===== config.mk =====
export PLATFORM = asap7
export DESIGN_NAME = plot_arbiter
export DESIGN_NICKNAME = d
export VERILOG_FILES = /design/src/rtl/snake_pkg.sv /design/src/rtl/plot_arbiter_rr_pick.sv /design/src/rtl/plot_arbiter.sv
export SDC_FILE = /design/constraint.sdc
export NUM_CORES = 1
export LEC_CHECK = 0
export BUFFER_PORTS_ARGS = -buffer_cell BUFx4_ASAP7_75t_R
export CAP_MARGIN = 10
export CORE_MARGIN = 1.5
export CORE_UTILIZATION = 56
export CORNER = BC
export DETAILED_ROUTE_END_ITERATION = 10
export PLACE_DENSITY_LB_ADDON = 0.15
export SLEW_MARGIN = 20
export SYNTH_ARGS = -nofsm -noshare
export SYNTH_HDL_FRONTEND = slang
export SYNTH_SLANG_ARGS = --single-unit
export TNS_END_PERCENT = 50

===== constraint.sdc =====
# times in ps, capacitances in fF
create_clock -name clk -period 677 [get_ports clk]
set_input_delay 135.4 -clock clk [delete_from_list [all_inputs] [get_ports clk]]
set_output_delay 135.4 -clock clk [all_outputs]
set_load 2 [all_outputs]

===== src/rtl/snake_pkg.sv =====
// Shared constants and enums for the snake game datapaths and the pixel-port arbiter.
package snake_pkg;

  localparam int SCREEN_W = 160;
  localparam int SCREEN_H = 120;
  localparam int X_W      = 9;
  localparam int Y_W      = 8;
  localparam int CLR_W    = 3;

  localparam logic [CLR_W-1:0] CLR_BLACK = 3'b000;
  localparam logic [CLR_W-1:0] CLR_WHITE = 3'b111;

  typedef enum logic [1:0] {
    IDLE,
    SWEEP,
    DONE
  } arb_state_t;

  typedef enum logic [1:0] {
    RIGHT,
    UP,
    DOWN,
    LEFT
  } dir_t;

endpackage


===== src/rtl/plot_arbiter_rr_pick.sv =====
// Rotating-priority selector: first set request bit above last_grant, wrapping modulo NUM_REQ.
module rr_pick #(
  parameter int NUM_REQ = 3,
  parameter int IDX_W   = $clog2(NUM_REQ)
) (
  input  logic [NUM_REQ-1:0] req,
  input  logic [IDX_W-1:0]   last_grant,
  output logic               valid,
  output logic [IDX_W-1:0]   winner
);

  logic [NUM_REQ-1:0] rot_req;
  logic [IDX_W-1:0]   rot_idx [NUM_REQ];

  // Slot gi holds the requester gi+1 positions after last_grant; one subtract suffices for the wrap.
  for (genvar gi = 0; gi < NUM_REQ; gi++) begin : g_rot
    localparam logic [IDX_W:0] OFF  = (IDX_W+1)'(gi + 1);
    localparam logic [IDX_W:0] NREQ = (IDX_W+1)'(NUM_REQ);
    logic [IDX_W:0] sum;
    assign sum          = {1'b0, last_grant} + OFF;
    assign rot_idx[gi]  = (sum >= NREQ) ? IDX_W'(sum - NREQ) : sum[IDX_W-1:0];
    assign rot_req[gi]  = req[rot_idx[gi]];
  end

  always_comb begin
    valid  = 1'b0;
    winner = '0;
    for (int k = NUM_REQ - 1; k >= 0; k--) begin
      if (rot_req[k]) begin
        valid  = 1'b1;
        winner = rot_idx[k];
      end
    end
  end

endmodule


===== src/rtl/plot_arbiter.sv =====
// Round-robin owner of the VGA pixel-write port: each grant sweeps one BLK_W x BLK_H block, then acks.
module plot_arbiter #(
  parameter int NUM_REQ  = 3,
  parameter int BLK_W    = 2,
  parameter int BLK_H    = 2,
  parameter int X_W      = snake_pkg::X_W,
  parameter int Y_W      = snake_pkg::Y_W,
  parameter int CLR_W    = snake_pkg::CLR_W,
  parameter int SCREEN_W = snake_pkg::SCREEN_W,
  parameter int SCREEN_H = snake_pkg::SCREEN_H,
  parameter int IDX_W    = $clog2(NUM_REQ)
) (
  input  logic                     clk,
  input  logic                     resetn,
  input  logic [NUM_REQ-1:0]       req,
  input  logic [NUM_REQ*X_W-1:0]   req_x,
  input  logic [NUM_REQ*Y_W-1:0]   req_y,
  input  logic [NUM_REQ*CLR_W-1:0] req_clr,
  output logic [NUM_REQ-1:0]       ack,
  output logic                     busy,
  output logic [IDX_W-1:0]         grant_id,
  output logic                     plot,
  output logic [X_W-1:0]           x,
  output logic [Y_W-1:0]           y,
  output logic [CLR_W-1:0]         colour
);

  import snake_pkg::*;

  localparam int CNT_W = 2;

  arb_state_t         state_reg, state_next;
  logic [IDX_W-1:0]   last_grant_reg;
  logic [IDX_W-1:0]   grant_id_reg;
  logic [X_W-1:0]     base_x_reg;
  logic [Y_W-1:0]     base_y_reg;
  logic [CLR_W-1:0]   clr_reg;
  logic [CNT_W-1:0]   cx_reg, cy_reg;
  logic               pick_valid;
  logic [IDX_W-1:0]   pick_idx;
  logic               cx_last, cy_last;
  logic [X_W:0]       x_sum;
  logic [Y_W:0]       y_sum;
  logic               on_screen;

  rr_pick #(
    .NUM_REQ(NUM_REQ),
    .IDX_W  (IDX_W)
  ) u_pick (
    .req       (req),
    .last_grant(last_grant_reg),
    .valid     (pick_valid),
    .winner    (pick_idx)
  );

  assign cx_last   = (cx_reg == CNT_W'(BLK_W - 1));
  assign cy_last   = (cy_reg == CNT_W'(BLK_H - 1));
  // Clip on the untruncated sums so a block hanging off the right/bottom edge never wraps onto the screen.
  assign x_sum     = {1'b0, base_x_reg} + (X_W+1)'(cx_reg);
  assign y_sum     = {1'b0, base_y_reg} + (Y_W+1)'(cy_reg);
  assign on_screen = (x_sum < (X_W+1)'(SCREEN_W)) && (y_sum < (Y_W+1)'(SCREEN_H));

  always_ff @(posedge clk or negedge resetn) begin
    if (!resetn) state_reg <= IDLE;
    else         state_reg <= state_next;
  end

  always_comb begin
    state_next = state_reg;
    case (state_reg)
      IDLE:    if (pick_valid) state_next = SWEEP;
      SWEEP:   if (cx_last && cy_last) state_next = DONE;
      DONE:    state_next = IDLE;
      default: state_next = IDLE;
    endcase
  end

  always_ff @(posedge clk or negedge resetn) begin
    if (!resetn) begin
      last_grant_reg <= IDX_W'(NUM_REQ - 1);
      grant_id_reg   <= '0;
      base_x_reg     <= '0;
      base_y_reg     <= '0;
      clr_reg        <= '0;
      cx_reg         <= '0;
      cy_reg         <= '0;
    end else begin
      case (state_reg)
        IDLE: begin
          if (pick_valid) begin
            base_x_reg   <= req_x[pick_idx*X_W +: X_W];
            base_y_reg   <= req_y[pick_idx*Y_W +: Y_W];
            clr_reg      <= req_clr[pick_idx*CLR_W +: CLR_W];
            grant_id_reg <= pick_idx;
            cx_reg       <= '0;
            cy_reg       <= '0;
          end
        end
        SWEEP: begin
          if (cx_last) begin
            cx_reg <= '0;
            cy_reg <= cy_reg + 1'b1;
          end else begin
            cx_reg <= cx_reg + 1'b1;
          end
        end
        DONE:    last_grant_reg <= grant_id_reg;
        default: ;
      endcase
    end
  end

  always_comb begin
    plot = 1'b0;
    busy = 1'b0;
    ack  = '0;
    case (state_reg)
      SWEEP: begin
        plot = on_screen;
        busy = 1'b1;
      end
      DONE: begin
        busy              = 1'b1;
        ack[grant_id_reg] = 1'b1;
      end
      default: ;
    endcase
  end

  assign x        = x_sum[X_W-1:0];
  assign y        = y_sum[Y_W-1:0];
  assign colour   = clr_reg;
  assign grant_id = grant_id_reg;

endmodule


==> results.yml, run 1 <==
routing:
  vias: 2689
  wl_per_cell_microns: 1.90
  viasPerCell: 6.54
  ant_nets: 0
  dr.pass1.iters: 4
  drt-initial-drc-count: 105
  wl_microns: 782
  drc: 0
clock_network:
  cts_root_buf: "BUFx2"
  cts.clk_slew.worst_paths_ps: 21
  cts_resized: 0
  ctsLongestPathBuffers: 2
  cts_hold_buf: 0
  htreeDepth: 2
  cts.sinks: 30
  clk_latency_ps: 37
  cts_tree: "done"
  postCtsSetupBuffers: 0
  cts_buffers: 5
floorplan:
  core_area_sq_um: 58.0
  ioPinCount: 92
  start_util_pct: 57.1
  fp.dieArea_sq_um: 114
  die_h_microns: 10.7
  num_rows: 28
  die_width_microns: 10.7
setup_path:
  path_delay_family: "simple AND/OR/NAND/NOR gates"
  required_ps: 542
  worst-setup-path-type: "flop to primary output"
  critPathMaxFanout: 6
  worst-path-buf-inv: 1
  critPathLaunchType: "flop"
  crit_chain: "NOR2x1, FAx1, OR3x1, OR2x2, OR3x1, OR2x2, XOR2x2, BUFx4"
  endpoint_kind: "primary output"
  worst_ep_arrival_time_ps: 279
  slowest_delay_ps: 58
  cp_slowest_cell: "DFFASRHQNx1"
yosys:
  synth_area_sq_um: 33.1
  syn-instance-count: 242
  ys_seq_area_share_pct: 34.4
  ys_types: 32
  yosysWarnings: 1
  syn_avg_cell_area_sq_um: 0.137
  ys_ff_latch: 30
timing:
  fin_hold_ws_ps: 39.5
  slew_headroom_pct: 51.8
  fin_crit_ps: 414
  rsz0062_at_grt: "false"
  worst_pin_slew_ps: 154
  tns_ps: 0
  fin_crit_sh_pct: 61.2
  fmax_mhz: 2410
  skew_ps: 3.47
  drv_slew: 0
  setup_violations: 0
  finalHoldViolCount: 0
final_layout:
  nFillCells: 312
  layout_common_cells: "91 x BUFx4, 30 x DFFASRHQNx1, 30 x TIEHIx1"
  syn_to_final_growth_pct: 34.1
  final-seq-area_sq_um: 11.4
  postLayoutCoreUtil_pct: 76.6
  nNetsFinal: 421
  n_antenna_cell: 0
  multiInputGateArea_sq_um: 19.0
  final_common_cell: "BUFx4"
  post_route_cells_drive_above_1_share_pct: 54.4
  largest_reg_flops: 9
  final_cells: 411
pwr:
  finalPower_uw: 533
  powerDensity_nw_per_um2: 12000
  irDropWorstVdd_mv: 2.31
  p_leak_uw: 0.0246
global_route:
  grt_max_degree: 47
  overflow: 0
  grt_pass1_wl_microns: 1230
  grt_usage_pct: 8.58
  grt_pass1_vias: 2608
min_path:
  hp-class: "flop to flop"
run:
  maxCapViolations: 0
place:
  dp_cells: 403
  hpwl_microns: 609
  io_buffers: 91
  place_congestion: 0.526
status:
  status: "completed"
-- logic make-up after synthesis --
family	share of synthesized area, %
other	0.132
AND/OR/NAND/NOR	21.2
adder cells (fa/ha/maj)	1.23
buffers and inverters	8.06
XOR/XNOR	5.81
flip-flops	34.4
AO/OA/AOI/OAI	29.2
-- area by class of cell --
cell class	instances	area share [%]
Inverter	20	2.10
Multi-Input combinational cell	176	42.8
Tap cell	56	3.68
Clock buffer	8	1.90
Timing Repair Buffer	91	20.9
Sequential cell	30	25.6
Tie cell	30	2.96
-- where the power goes --
group          switching, uW  internal [uW]  leakage [uW]
logic                    131            198        0.0205
registers               42.4            110       0.00343
clock network           22.6           28.3      0.000641
-- metrics by stage --
stage | setup slack (ps) | cell area [sq um]
2_1_floorplan | 330 | 34.4
3_3_place_gp | 308 | 43.6
3_5_place_dp | 305 | 43.6
4_1_cts | 261 | 44.4
5_1_grt | 253 | 44.4
6_report | 263 | 44.4
-- final timing paths --
kind                                        start           endpoint  slack [ps]  cells past startpoint
worst max register to register  last_grant_reg[1]      base_x_reg[4]         452                      5
worst min register to register          cx_reg[1]          cx_reg[1]          40                      1
min in group asynchronous                  resetn          colour[2]         103                      1
worst min-delay path                    cx_reg[1]          cx_reg[1]          40                      1
worst max-delay path                    cx_reg[0]               x[8]         263                      8
max in group asynchronous                  resetn  last_grant_reg[1]         537                      1
-- synthesized netlist by cell type --
cell	count	area [sq um]
BUFx12f	1	0.262
OR3x1	9	0.787
AND2x2	27	2.36
XNOR2x2	1	0.160
INVx2	1	0.0583
FAx1	2	0.408
AOI21x1	1	0.117
TIEHIx1	1	0.0437
BUFx3	1	0.0875
INVx1	18	0.787
OR5x1	1	0.117
NAND2x1	1	0.0875
AO21x2	19	1.94
DFFASRHQNx1	30	11.4
AND3x1	2	0.175
AO21x1	8	0.700
NOR2x1	28	2.45
AOI221x1	1	0.204
AO221x1	21	3.06
NAND3x1	1	0.160
BUFx2	7	0.510
AOI211x1	1	0.175
OR4x1	1	0.102
BUFx6f	6	0.875
AND4x1	2	0.204
OR2x2	5	0.437
AND2x4	1	0.146
OA211x2	1	0.117
OA21x2	27	2.76
INVx4	1	0.0875
XOR2x2	11	1.76
OAI21x1	5	0.583
-- worst register-to-register path: stages, from the launching register on --
cell and delay, ps:
DFFASRHQNx1 52, INVx2 16, AO21x1 18, AOI221x1 69, AO221x1 47, AO21x2 18
-- per-layer routing --
layer  vias up  global-route usage (%)  routed length (microns)
M7           -                       0                        0
M3         182                    16.1                      355
M5           2                    4.86                       82
M2        1406                    18.2                      258
M6           0                       0                        0
M1        1030                       -                        -
M4          69                    3.08                       85
No activity file was read; power rests on OpenSTA's default activity.
==> run 2: changes to the inputs <==
Settings changed: CORE_UTILIZATION 56 to 47.
Clock period 677 ps to 350 ps, I/O delays scaled along.
==> run 2 against run 1 <==
Routed wire length grew 6.5%. Sequential share of layout area shrank 0.30 points. Utilization shrank 10 points. Die area grew 14%. Via count grew 2.2%. Power grew 97%. Hold slack lost 1.6 ps.
==> results.yml, run 2 (synthesis results as in run 1) <==
clock_network:
  htreeDepth: 2
  cts_root_buf: "BUFx2"
  cts.clk_slew.worst_paths_ps: 23
  cts.sinks: 30
  ctsLongestPathBuffers: 2
  cts_buffers: 5
  cts_hold_buf: 0
  cts_resized: 0
  clk_latency_ps: 38
  cts_tree: "done"
timing:
  finalHoldViolCount: 0
  rsz0062_at_grt: "false"
  slew_headroom_pct: 50.9
  fin_crit_ps: 340
  drv_slew: 0
  tns_ps: 0
  fin_hold_ws_ps: 37.9
  skew_ps: 3.13
  fin_crit_sh_pct: 97.2
  fmax_mhz: 2940
  setup_violations: 0
  fin_ws_ps: 9.63
  worst_pin_slew_ps: 157
floorplan:
  die_width_microns: 11.4
  core_area_sq_um: 67.8
  ioPinCount: 92
  die_h_microns: 11.4
  start_util_pct: 48.8
  fp.dieArea_sq_um: 130
  num_rows: 30
run:
  maxCapViolations: 0
final_layout:
  postLayoutCoreUtil_pct: 66.3
  nNetsFinal: 425
  post_route_cells_drive_above_1_share_pct: 54.9
  n_antenna_cell: 0
  syn_to_final_growth_pct: 35.7
  largest_reg_flops: 9
  layout_common_cells: "91 x BUFx4, 30 x DFFASRHQNx1, 30 x TIEHIx1"
  final_common_cell: "BUFx4"
global_route:
  grt_usage_pct: 7.81
  grt_pass1_wl_microns: 1260
  overflow: 0
  grt_pass1_vias: 2581
  grt_max_degree: 47
setup_path:
  cp_slowest_cell: "DFFASRHQNx1"
  endpoint_kind: "primary output"
  slowest_delay_ps: 52
  rrSetupSlack_ps: 124
  path_delay_family: "simple AND/OR/NAND/NOR gates"
  worst-path-buf-inv: 1
  r2r-start: "last_grant_reg[1]"
  required_ps: 280
  critPathLaunchType: "flop"
  crit_chain: "NOR2x1, FAx1, OR3x1, OR2x2, OR3x1, OR2x2, XOR2x2, BUFx4"
  r2r_cells: 5
  worstReg2RegEnd: "base_x_reg[6]"
  critPathMaxFanout: 4
  worst-setup-path-type: "flop to primary output"
  worst_ep_arrival_time_ps: 270
  cp.depth: 8
place:
  io_buffers: 91
  place_congestion: 0.530
  pre_cts_ws_ps: 44.1
  hpwl_microns: 633
pwr:
  finalPower_uw: 1050
  irDropWorstVdd_mv: 4.80
  powerDensity_nw_per_um2: 23400
  p_leak_uw: 0.0251
status:
  status: "completed"
routing:
  ant_nets: 0
  dr.pass1.iters: 4
  drc: 0
  wl_microns: 833
  vias: 2748
  wl_per_cell_microns: 1.99
  viasPerCell: 6.56
  drt-initial-drc-count: 98
min_path:
  hp-class: "primary input to asynchronous set/reset pin"
[run 2: timing repair]
item,4_1_cts,5_1_grt
gates cloned,0,0
pin swaps,0,1
endpoints found under the setup margin,1,1
setup buffers,1,3
[run 2: final cells by class]
class	instances	area, sq um
clock buffer	7	0.831
clock inverter	1	0.0729
fill	386	22.9
inverter	20	0.933
multi-input combinational	176	19.0
sequential	30	11.4
tap	60	1.75
tie	30	1.31
timing repair buffer	95	9.64
[run 2: worst max path at each step]
stage | from | to | slack (ps)
CTS | cx_reg[1] | x[8] | 3
finish | base_x_reg[0] | x[8] | 10
floorplan | cx_reg[0] | x[8] | 68
global route | cx_reg[1] | x[8] | 0.4
global placement | cx_reg[0] | x[8] | 46
detailed placement | cx_reg[0] | x[8] | 44
[run 2: per-layer routing]
metal,GRT usage [%],wire length (microns),share of wire (%)
M2,16.0,281,34
M3,15.2,377,45
M4,2.54,86,10
M5,4.56,88,11
M6,0,0,0
M7,0,0,0
[run 2: per-stage QoR]
step | instances | instance area, sq um
after global routing | 419 | 44.9
after floorplan | 271 | 34.4
after CTS | 416 | 44.7
after global placement | 407 | 43.7
after detailed placement | 407 | 43.7
final | 419 | 44.9
[run 2: power breakdown]
part           switching, uW  internal [uW]
clock network           48.1           59.1
registers               79.2            213
logic                    261            392
[run 2: worst register-to-register path, delay by kind of cell, from the launching register on]
kind / cells / stage delay [ps]
buffers and inverters: 1 / 16
AOI/OAI and AO/OA: 4 / 156
DFF: 1 / 52
==> run 3: changes to the inputs <==
Settings changed: CTS_BUF_LIST from default to BUFx8_ASAP7_75t_R BUFx16f_ASAP7_75t_R, HOLD_SLACK_MARGIN from default to 3.0.
==> run 3 against run 2 <==
Largest power group unchanged. Die area unchanged. Critical endpoint unchanged. Final area down 0.23%. Sequential share of layout area up 0.058 points. Routed wire length down 0.36%. Sequential cell count unchanged. Register-to-register slack about the same. Sequential power up 1%. Utilization down 0.15 points. Global-route usage up 0.067 points.
==> results.yml, run 3 (synthesis results as in run 1) <==
setup_path:
  worst-path-buf-inv: 2
  required_ps: 280
  worst-setup-path-type: "flop to primary output"
  critPathLaunchType: "flop"
  critPathMaxFanout: 4
  endpoint_kind: "primary output"
  worstReg2RegEnd: "base_x_reg[6]"
  r2r_cells: 5
  cp_slowest_cell: "DFFASRHQNx1"
  r2r-start: "last_grant_reg[1]"
  worst_ep_arrival_time_ps: 271
  crit_end: "x[8]"
  crit_chain: "INVx1, FAx1, OR3x1, OR2x2, OR3x1, OR2x2, XOR2x2, BUFx4"
  cp.depth: 8
  slowest_delay_ps: 47
  rrSetupSlack_ps: 125
  path_delay_family: "simple AND/OR/NAND/NOR gates"
  critPathLaunch: "cx_reg[1]"
clock_network:
  cts.sinks: 30
  cts_tree: "done"
  cts_buffers: 5
  clk_latency_ps: 36
  ctsLongestPathBuffers: 2
  cts_hold_buf: 0
  cts.clk_slew.worst_paths_ps: 11
  cts_root_buf: "BUFx8"
  htreeDepth: 2
routing:
  wl_microns: 830
  vias: 2702
  drc: 0
  viasPerCell: 6.50
  drt-initial-drc-count: 81
  ant_nets: 0
  dr.pass1.iters: 6
  wl_per_cell_microns: 2.00
timing:
  worst_pin_slew_ps: 161
  fmax_mhz: 2930
  finalHoldViolCount: 0
  rsz0062_at_grt: "false"
  drv_slew: 0
  fin_hold_ws_ps: 40.0
  tns_ps: 0
  setup_violations: 0
  skew_ps: 1.72
  slew_headroom_pct: 49.6
  fin_crit_sh_pct: 97.4
  fin_crit_ps: 341
floorplan:
  num_rows: 30
  ioPinCount: 92
  die_width_microns: 11.4
  fp.dieArea_sq_um: 130
  core_area_sq_um: 67.8
  start_util_pct: 48.8
  die_h_microns: 11.4
place:
  dp_cells: 407
  hpwl_microns: 633
  dpl-instance-area_sq_um: 43.7
  io_buffers: 91
  place_congestion: 0.530
final_layout:
  multiInputGateArea_sq_um: 19.0
  nNetsFinal: 422
  final-seq-area_sq_um: 11.4
  largest_reg_flops: 9
  n_antenna_cell: 0
  final_cells: 416
  finalInstanceArea_sq_um: 44.8
  nFillCells: 389
  post_route_cells_drive_above_1_share_pct: 54.5
  layout_common_cells: "91 x BUFx4, 30 x DFFASRHQNx1, 30 x TIEHIx1"
  syn_to_final_growth_pct: 35.4
  final_common_cell: "BUFx4"
pwr:
  pwr-share-clk_pct: 11.2
  p_switching_uw: 389
  irDropWorstVdd_mv: 5.15
  finalPower_uw: 1060
  combPwrFrac_pct: 60.8
  p_seq_share_pct: 28.0
  p_int_uw: 669
  p_sw_share_pct: 36.8
  powerDensity_nw_per_um2: 23600
  p_leak_uw: 0.0249
min_path:
  hp-class: "flop to flop"
  min_path_cells: 1
run:
  maxCapViolations: 0
global_route:
  grt_max_degree: 47
  grt_pass1_wl_microns: 1260
  grt_usage_pct: 7.87
  grt_pass1_vias: 2565
  overflow: 0
status:
  status: "completed"
## run 3: cell types whose count changed in the layout (fill, tap and decap cells not counted), sizes merged
cell / before / now
INV: 21 / 23
BUF: 102 / 97
## run 3: worst min path at each step
stage	from	end	slack, ps
final	cx_reg[1]	cx_reg[1]	40
after global routing	cx_reg[1]	cx_reg[1]	41
after CTS	cx_reg[1]	cx_reg[1]	40
after detailed placement	cx_reg[1]	cx_reg[1]	40
after global placement	cx_reg[1]	cx_reg[1]	39
after floorplan	cx_reg[1]	cx_reg[1]	38
## run 3: per-stage QoR
stage / setup slack, ps / utilization [%]
floorplan: 68.0 / -
global placement: 46.5 / 64.4
detailed placement: 44.1 / 64.4
CTS: 4.29 / 66.0
global route: 1.43 / 66.1
finish: 9.24 / 66.1
## run 3: routing by layer
metal / wire length (microns) / vias up / track usage (%)
M1: - / 1032 / -
M2: 274 / 1407 / 15.9
M3: 375 / 197 / 15.2
M4: 90 / 66 / 2.83
M5: 91 / 0 / 4.76
M6: 0 / 0 / 0
M7: 0 / - / 0
## run 3: power by group through the flow
stage | Sequential (uW) | Clock, uW | Combinational [uW]
floorplan | 290 | 0 | 477
global route | 301 | 123 | 672
global placement | 298 | 0 | 639
finish | 296 | 118 | 643
detailed placement | 300 | 0 | 641
CTS | 298 | 119 | 643
## run 3: repair_timing
item                                    4_1_cts  5_1_grt
gates resized for setup                       0        0
setup buffers                                 0        1
endpoints found under the setup margin        0        1
## run 3: final cells by class
| cell class | count | share of cell area [%] |
|---|---|---|
| clock buffers | 5 | 1.95 |
| clock inverters | 3 | 0.423 |
| inverters | 20 | 2.08 |
| multi-input cells | 176 | 42.4 |
| flip-flops and latches | 30 | 25.4 |
| well taps | 60 | 3.90 |
| tie cells | 30 | 2.93 |
| repair buffers | 92 | 20.9 |
